### src/rtl/inst_mem_loader.sv
// Writable 32-word instruction store with a byte-stream load port.
// Incoming bytes are packed little-endian into 32-bit words and written
// sequentially from word 0. The fetch stage reads through a combinational
// pc -> inst port. cpu_hold stalls the pipeline while a load is in progress.
module inst_mem_loader #(
    parameter int DEPTH  = 32,
    parameter int ADDR_W = 5
) (
    input  logic              clk,
    input  logic              rst,
    input  logic              load_start,
    input  logic [ADDR_W:0]   load_len,
    input  logic [7:0]        byte_in,
    input  logic              byte_valid,
    output logic              byte_ready,
    input  logic [31:0]       pc,
    output logic [31:0]       inst,
    output logic              cpu_hold,
    output logic              load_done,
    output logic [ADDR_W:0]   word_count,
    output logic              err_len
);

    typedef enum logic [1:0] {
        S_IDLE,
        S_LOAD,
        S_DONE
    } state_t;

    localparam logic [ADDR_W:0] DEPTH_L = (ADDR_W + 1)'(DEPTH);

    state_t              r_state;
    logic [31:0]         r_mem [DEPTH];
    logic                r_byte_ready;
    logic                r_cpu_hold;
    logic                r_load_done;
    logic                r_err_len;
    logic [ADDR_W:0]     r_word_count;
    logic [ADDR_W:0]     r_eff_len;
    logic [1:0]          r_lane;
    logic [23:0]         r_partial;

    logic [ADDR_W:0]     w_eff_len;
    logic                w_xfer;
    logic                w_last_lane;
    logic                w_wr_en;
    logic [ADDR_W-1:0]   w_wr_addr;
    logic [31:0]         w_wr_data;
    logic [ADDR_W:0]     w_wc_inc;
    logic [ADDR_W-1:0]   w_rd_idx;
    logic                w_out_range;
    logic                w_unused_pc;

    // Requests larger than the store are clamped; err_len records the clamp.
    assign w_eff_len   = (load_len > DEPTH_L) ? DEPTH_L : load_len;
    // load_start wins over a byte arriving in the same cycle.
    assign w_xfer      = (r_state == S_LOAD) && r_byte_ready && byte_valid && !load_start;
    assign w_last_lane = (r_lane == 2'd3);
    assign w_wr_en     = w_xfer && w_last_lane;
    // In LOAD word_count is always below eff_len <= DEPTH, so the low bits index safely.
    assign w_wr_addr   = r_word_count[ADDR_W-1:0];
    assign w_wr_data   = {byte_in, r_partial};
    assign w_wc_inc    = r_word_count + (ADDR_W + 1)'(1);

    assign w_rd_idx    = pc[ADDR_W+1:2];
    assign w_out_range = |pc[31:ADDR_W+2];
    // Byte offset within the word does not select anything.
    assign w_unused_pc = ^pc[1:0];

    // Load sequencer: lane counting, word assembly, status flags.
    always_ff @(posedge clk) begin
        if (rst) begin
            r_state      <= S_IDLE;
            r_byte_ready <= 1'b0;
            r_cpu_hold   <= 1'b0;
            r_load_done  <= 1'b0;
            r_err_len    <= 1'b0;
            r_word_count <= '0;
            r_eff_len    <= '0;
            r_lane       <= 2'd0;
            r_partial    <= '0;
        end else if (load_start) begin
            // Start or restart: any partial word is thrown away, written words stay.
            r_eff_len    <= w_eff_len;
            r_err_len    <= (load_len > DEPTH_L);
            r_word_count <= '0;
            r_lane       <= 2'd0;
            r_partial    <= '0;
            if (w_eff_len == '0) begin
                r_state      <= S_DONE;
                r_load_done  <= 1'b1;
                r_byte_ready <= 1'b0;
                r_cpu_hold   <= 1'b0;
            end else begin
                r_state      <= S_LOAD;
                r_load_done  <= 1'b0;
                r_byte_ready <= 1'b1;
                r_cpu_hold   <= 1'b1;
            end
        end else begin
            case (r_state)
                S_LOAD: begin
                    if (w_xfer) begin
                        if (w_last_lane) begin
                            r_lane       <= 2'd0;
                            r_partial    <= '0;
                            r_word_count <= w_wc_inc;
                            if (w_wc_inc == r_eff_len) begin
                                r_state      <= S_DONE;
                                r_byte_ready <= 1'b0;
                                r_cpu_hold   <= 1'b0;
                                r_load_done  <= 1'b1;
                            end
                        end else begin
                            r_lane <= r_lane + 2'd1;
                            case (r_lane)
                                2'd0:    r_partial[7:0]   <= byte_in;
                                2'd1:    r_partial[15:8]  <= byte_in;
                                default: r_partial[23:16] <= byte_in;
                            endcase
                        end
                    end
                end
                default: begin
                end
            endcase
        end
    end

    // Instruction store: cleared on reset, one word written per completed lane-3 byte.
    always_ff @(posedge clk) begin
        if (rst) begin
            for (int i = 0; i < DEPTH; i++) begin
                r_mem[i] <= '0;
            end
        end else if (w_wr_en) begin
            r_mem[w_wr_addr] <= w_wr_data;
        end
    end

    // Fetch port reads the pre-edge contents, so a same-cycle write is seen next cycle.
    assign inst       = (r_cpu_hold || w_out_range) ? 32'd0 : r_mem[w_rd_idx];
    assign byte_ready = r_byte_ready;
    assign cpu_hold   = r_cpu_hold;
    assign load_done  = r_load_done;
    assign word_count = r_word_count;
    assign err_len    = r_err_len;

endmodule

### config.mk
export PLATFORM = asap7
export DESIGN_NAME = inst_mem_loader
export DESIGN_NICKNAME = d
export VERILOG_FILES = /design/src/rtl/inst_mem_loader.sv
export SDC_FILE = /design/constraint.sdc
export NUM_CORES = 1
export LEC_CHECK = 0
export ABC_AREA = 0
export BUFFER_PORTS_ARGS = -buffer_cell BUFx2_ASAP7_75t_R
export CORE_ASPECT_RATIO = 1.2
export CORE_MARGIN = 1.5
export CORE_UTILIZATION = 50
export CORNER = BC
export DETAILED_ROUTE_END_ITERATION = 7
export GPL_TIMING_DRIVEN = 1
export PLACE_DENSITY = 0.79
export SYNTH_ARGS = -nofsm -noshare
export SYNTH_HDL_FRONTEND = slang
export SYNTH_SLANG_ARGS = --single-unit
export TNS_END_PERCENT = 1
### constraint.sdc
# times in ps, capacitances in fF
create_clock -name clk -period 225 [get_ports clk]
set_input_delay 11.25 -clock clk [delete_from_list [all_inputs] [get_ports clk]]
set_output_delay 11.25 -clock clk [all_outputs]
set_load 10 [all_outputs]
== After elaboration in Yosys (flattened, before gate mapping) ==
Memory sizes are Yosys's and may differ from the RTL's.
Index checks and enable logic that the tools add are counted.

* Register bits: 43
* Memory bits (writable): 1,024
* Input bits: 50
* Output and inout port bits: 42
* Word-level logic and storage cells: 76
* Memories kept: 1

* Add/sub/neg operators: 2
* Order comparisons: 1
* Equality and inequality tests: 5
* Multiplexer cells: 33
* Reductions and logical operators: 24

{| class="wikitable"
|+ Memory list
! memory !! depth !! bits a word !! read ports !! clocked after Yosys merged registers in !! write ports !! RTL line !! text
|-
| r_mem || 32 || 32 || 1 || 0 || 32 || 33 || <nowiki>logic [31:0] r_mem [DEPTH];</nowiki>
|}

{| class="wikitable"
|+ Operator list
! kind !! count
|-
| 32-bit two-way mux || 2
|-
| 32-bit OR reduction || 1
|-
| 25-bit OR reduction || 1
|-
| 24-bit two-way mux || 1
|-
| 8-bit two-way mux || 3
|-
| 1-bit two-way mux || 18
|-
| 2-bit two-way mux || 7
|-
| 3-bit AND reduction || 4
|-
| 2-bit nonzero test || 6
|-
| 6-bit by 1-bit adder with 6-bit output (second input constant) || 1
|-
| 6-bit equality test || 1
|-
| 6-bit > comparator (second input constant) || 1
|-
| 6-bit zero test || 1
|-
| 6-bit two-way mux || 1
|-
| 5-bit two-way mux || 1
|-
| 2-bit by 1-bit equality test with 1-bit output (second input constant) || 2
|-
| 1-bit logical AND || 4
|-
| 4-bit AND reduction || 1
|-
| 2-bit OR reduction || 2
|-
| 2-bit by 1-bit adder with 2-bit output (second input constant) || 1
|-
| 2-bit equality test (second input constant) || 1
|-
| 2-bit zero test || 1
|-
| 2-bit by 1-bit inequality test with 1-bit output (second input constant) || 1
|-
| 2-bit AND reduction || 1
|-
| 2 further kinds || 2
|}

== Logic depth before layout (Yosys ltp) ==
* Word-level depth: 10
* Mapped depth: 9
* Mapped depth without buffers: 6

== Worst setup path before layout ==
No wires, ideal clock.

* Path type: flip-flop to flip-flop
* Start: register r_state[0]
* End: memory r_mem[6][24]
* Setup time: 15.1 ps
* Data arrival time: 248.7 ps
* Data required time: 209.9 ps
* Slack: -38.7 ps
* Cell stages (with the launch flop): 9
* Buffers on the path: 2
* Clock period less this slack: 263.7 ps
* Path through: DFFHQNx1 -> INVx1 -> AND5x1 -> AND4x1 -> BUFx3 -> NAND2x1 -> BUFx3 -> OAI21x1 -> OA21x2

{| class="wikitable"
|+ RTL lines
! what !! RTL line !! text
|-
| start: declaration || 32 || <nowiki>state_t r_state;</nowiki>
|-
| start signal: assignment || 73 || <nowiki>r_state <= S_IDLE;</nowiki>
|-
| start signal: assignment || 90 || <nowiki>r_state <= S_DONE;</nowiki>
|-
| start signal: assignment || 95 || <nowiki>r_state <= S_LOAD;</nowiki>
|-
| end: declaration || 33 ||
|}

==> impl_metrics.env <==
export IMPL_gp_routability_congestion=0.5995
export IMPL_port_buffers=89
export IMPL_utilization_pct=54.35
export IMPL_grt_pass1_wl_um=27930
export IMPL_critPathMaxFanout=8
export IMPL_worstPathRequired_ps=214
export IMPL_die_y_um=45.04
export IMPL_stdcell_area_um2=795.9
export IMPL_syn_area_um2=736.2
export IMPL_slowest_stage="DFFHQNx1"
export IMPL_antenna_cells=0
export IMPL_drt_m2_wl_um=6241
export IMPL_pin_count=92
export IMPL_run_status="finished with violations"
export IMPL_hp_start="load_len[0]"
export IMPL_slew_headroom_pct=12.59
export IMPL_m3_length_um=9594
export IMPL_cp_arrival_ps=300
export IMPL_grt_overflow=0
export IMPL_async_flop_share_pct=0
export IMPL_fin_nets=5720
export IMPL_tritoncts="built"
export IMPL_drtIter0Drc=1604
export IMPL_period_needed_ps=311.2
export IMPL_die_w_um=38.03
export IMPL_post_place_ws_ps=-46.70
export IMPL_rsz0062_at_grt="yes"
export IMPL_core_um2=1464
export IMPL_finalHoldViolCount=0
export IMPL_synth_flop_cell="DFFHQNx1"
export IMPL_dp_hpwl_um=12760
export IMPL_gr_usage_all_layers_pct=12.82
export IMPL_crit_path_end_kind="output port"
export IMPL_h_tree_depth=2
export IMPL_finalSetupTns_ps=-15088
export IMPL_timing_final_crit_share_pct=138.3
export IMPL_drc=0
export IMPL_start_kind="flip-flop"
export IMPL_dpl_cell_area_um2=757.7
export IMPL_max_freq_mhz=3213
export IMPL_synth_area_leaders="DFFHQNx1 42%, OAI21x1 14%, OR3x1 12%"
export IMPL_tightest_slew_ps=279.7
export IMPL_clock_latency_ps=87
export IMPL_cts_sinks=1065
export IMPL_crit_path_start="r_state[0]$_SDFFE_PP0P_"
export IMPL_m4WireLength_um=2672
export IMPL_antenna_left=0
export IMPL_p_leak_nw=546.0
export IMPL_drt_total_wl_um=19030
export IMPL_yosys_area_top_type_share_pct=42.18
export IMPL_skew_ps=11.34
export IMPL_viasPerCell=8.909
export IMPL_yosys_warnings=1
export IMPL_vias=54353
export IMPL_synth_seq_cells=1065
export IMPL_clkTransAtPathRegs_ps=16
export IMPL_cts_root_buf="BUFx8"
export IMPL_r2r_start="r_state[0]$_SDFFE_PP0P_"
export IMPL_clk_path_buf_depth=3
export IMPL_grt_max_degree=146
export IMPL_setup_ws_ps=-86.21
export IMPL_setup_viol=966
export IMPL_critPathMaxStageDelay_ps=45
export IMPL_area_growth_pct=8.102
export IMPL_path_buf_inv=4
export IMPL_drive_above_1_share_pct=27.06
export IMPL_die_area_um2=1713
export IMPL_ys_seq_area_share_pct=42.18
export IMPL_cp_top_family="simple AND/OR/NAND/NOR gates"
export IMPL_syn_num_nets=5658
export IMPL_start_util_pct=50.28
export IMPL_synth_avg_cell_area_um2=0.1313
export IMPL_cts_buffers=51
export IMPL_cp_cell_sequence="INVx3, OR5x1, OR5x1, OR2x2, BUFx6f, BUFx12f, OAI22x1, BUFx6f"
export IMPL_synth_top_area_cell="DFFHQNx1"
export IMPL_synthCells=5608
export IMPL_failed_checks="setup timing"
export IMPL_worst_hold_path_type="primary input to flip-flop"
export IMPL_path_class="flip-flop to output port"
export IMPL_synthDistinctLibCells=33
export IMPL_grt_pass1_vias=48138
export IMPL_drv_slew=0
export IMPL_cap_violations=0
export IMPL_post_drt_wl_per_cell_um=3.119
export IMPL_peakVddDrop_mv=10.10
export IMPL_row_count=155
export IMPL_fillers=6809
export IMPL_finalHoldWorstSlack_ps=10.95
export IMPL_drtPass1Iterations=6
export IMPL_power_density_nw_per_um2=17280
worst register-to-register path: cells and delay by family, from the launching register on:
family | cells | stage delay, ps
AOI/OAI and AO/OA | 1 | 15
DFF | 1 | 45
and+or+nand+nor | 3 | 87
buffers and inverters | 6 | 98
flip-flops by register name, summed over array words and instances (netlist names):
name / cells
err_len: 1
word_count: 6
r_lane: 2
r_state: 2
r_eff_len: 6
r_mem: 1024
r_partial: 24
power breakdown:
group | internal [mW] | total, mW | switching [mW]
sequential | 7.11 | 7.12 | 0.00474
clock | 2.73 | 5.37 | 2.63
combinational | 0.604 | 1.27 | 0.664
total | 10.5 | 13.8 | 3.30
path summary, 6_finish.rpt:
kind | cells past startpoint | to | slack, ps
worst max register to register | 10 | r_mem[15][30]$_SDFFCE_PN0P_ | -28
worst max-delay path | 8 | inst[4] | -86
worst min register to register | 2 | r_mem[27][23]$_SDFFCE_PN0P_ | 42
worst min-delay path | 8 | r_eff_len[0]$_SDFFE_PP0P_ | 11
timing repair:
| action | 4_1_cts | 5_1_grt |
|---|---|---|
| setup buffers | 1 | 2 |
| pin swaps | 133 | 62 |
| endpoints found under the setup margin | 957 | 1030 |
| hold endpoints to repair | 415 | 0 |
| hold buffers | 95 | 0 |
| resized for setup | 167 | 25 |
per-stage QoR:
stage | power (mW) | std cells
2_1_floorplan | 8.358 | 5608
3_3_place_gp | 8.584 | 5907
3_5_place_dp | 8.586 | 5907
4_1_cts | 13.73 | 6099
5_1_grt | 13.95 | 6101
6_report | 13.75 | 6101
synth_stat cells, types with 13 or more instances:
| cell | instances |
|---|---|
| OA21x2 | 164 |
| AND3x1 | 40 |
| DFFHQNx1 | 1065 |
| AO221x1 | 64 |
| OAI22x1 | 32 |
| BUFx2 | 569 |
| AO21x1 | 680 |
| OR3x1 | 985 |
| OR2x2 | 31 |
| AND4x1 | 13 |
| NAND2x1 | 48 |
| AO22x1 | 181 |
| INVx1 | 193 |
| OAI21x1 | 865 |
| BUFx3 | 46 |
| NOR2x1 | 14 |
| OA211x2 | 36 |
| AND2x2 | 520 |
| BUFx4f | 19 |
final cells by class:
| type | count | area (µm²) | area share (%) |
|---|---|---|---|
| Clock buffer | 77 | 21.05 | 2.645 |
| Clock inverter | 19 | 2.799 | 0.3517 |
| Inverter | 196 | 8.777 | 1.103 |
| Multi-Input combinational cell | 3706 | 370.0 | 46.49 |
| Sequential cell | 1065 | 310.6 | 39.03 |
| Tap cell | 388 | 11.31 | 1.422 |
| Timing Repair Buffer | 650 | 71.33 | 8.962 |
logic make-up after synthesis:
family | after synthesis | synth area share (%)
simple gates | 1666 | 19.87
flops | 1065 | 42.18
compound gates | 2030 | 29.89
xor+xnor | 10 | 0.2178
buf+inv | 837 | 7.842
placed cells by master, fill, tap and decap left out, drive strengths merged, types with 6 or more instances in the layout:
| cell type | n |
|---|---|
| DFFHQN | 1065 |
| OR3 | 986 |
| OAI21 | 865 |
| BUF | 727 |
| AO21 | 680 |
| AND2 | 520 |
| INV | 211 |
| AO22 | 181 |
| OA21 | 164 |
| AO221 | 64 |
| NAND2 | 48 |
| AND3 | 40 |
| OA211 | 36 |
| OAI22 | 32 |
| OR2 | 31 |
| NOR2 | 14 |
| AND4 | 13 |
| XNOR2 | 7 |
| OR5 | 6 |
per-layer routing:
| metal | up-vias | GRT usage [%] | share of wire (%) |
|---|---|---|---|
| M7 | - | 0.1758 | 0.16 |
| M6 | 6 | 0.007201 | 0.011 |
| M5 | 8 | 2.232 | 2.6 |
| M4 | 341 | 3.430 | 14 |
| M3 | 4232 | 27.24 | 50 |
| M2 | 30107 | 29.15 | 33 |
| M1 | 19659 | - | - |
Power figures use the tool's default switching activity.
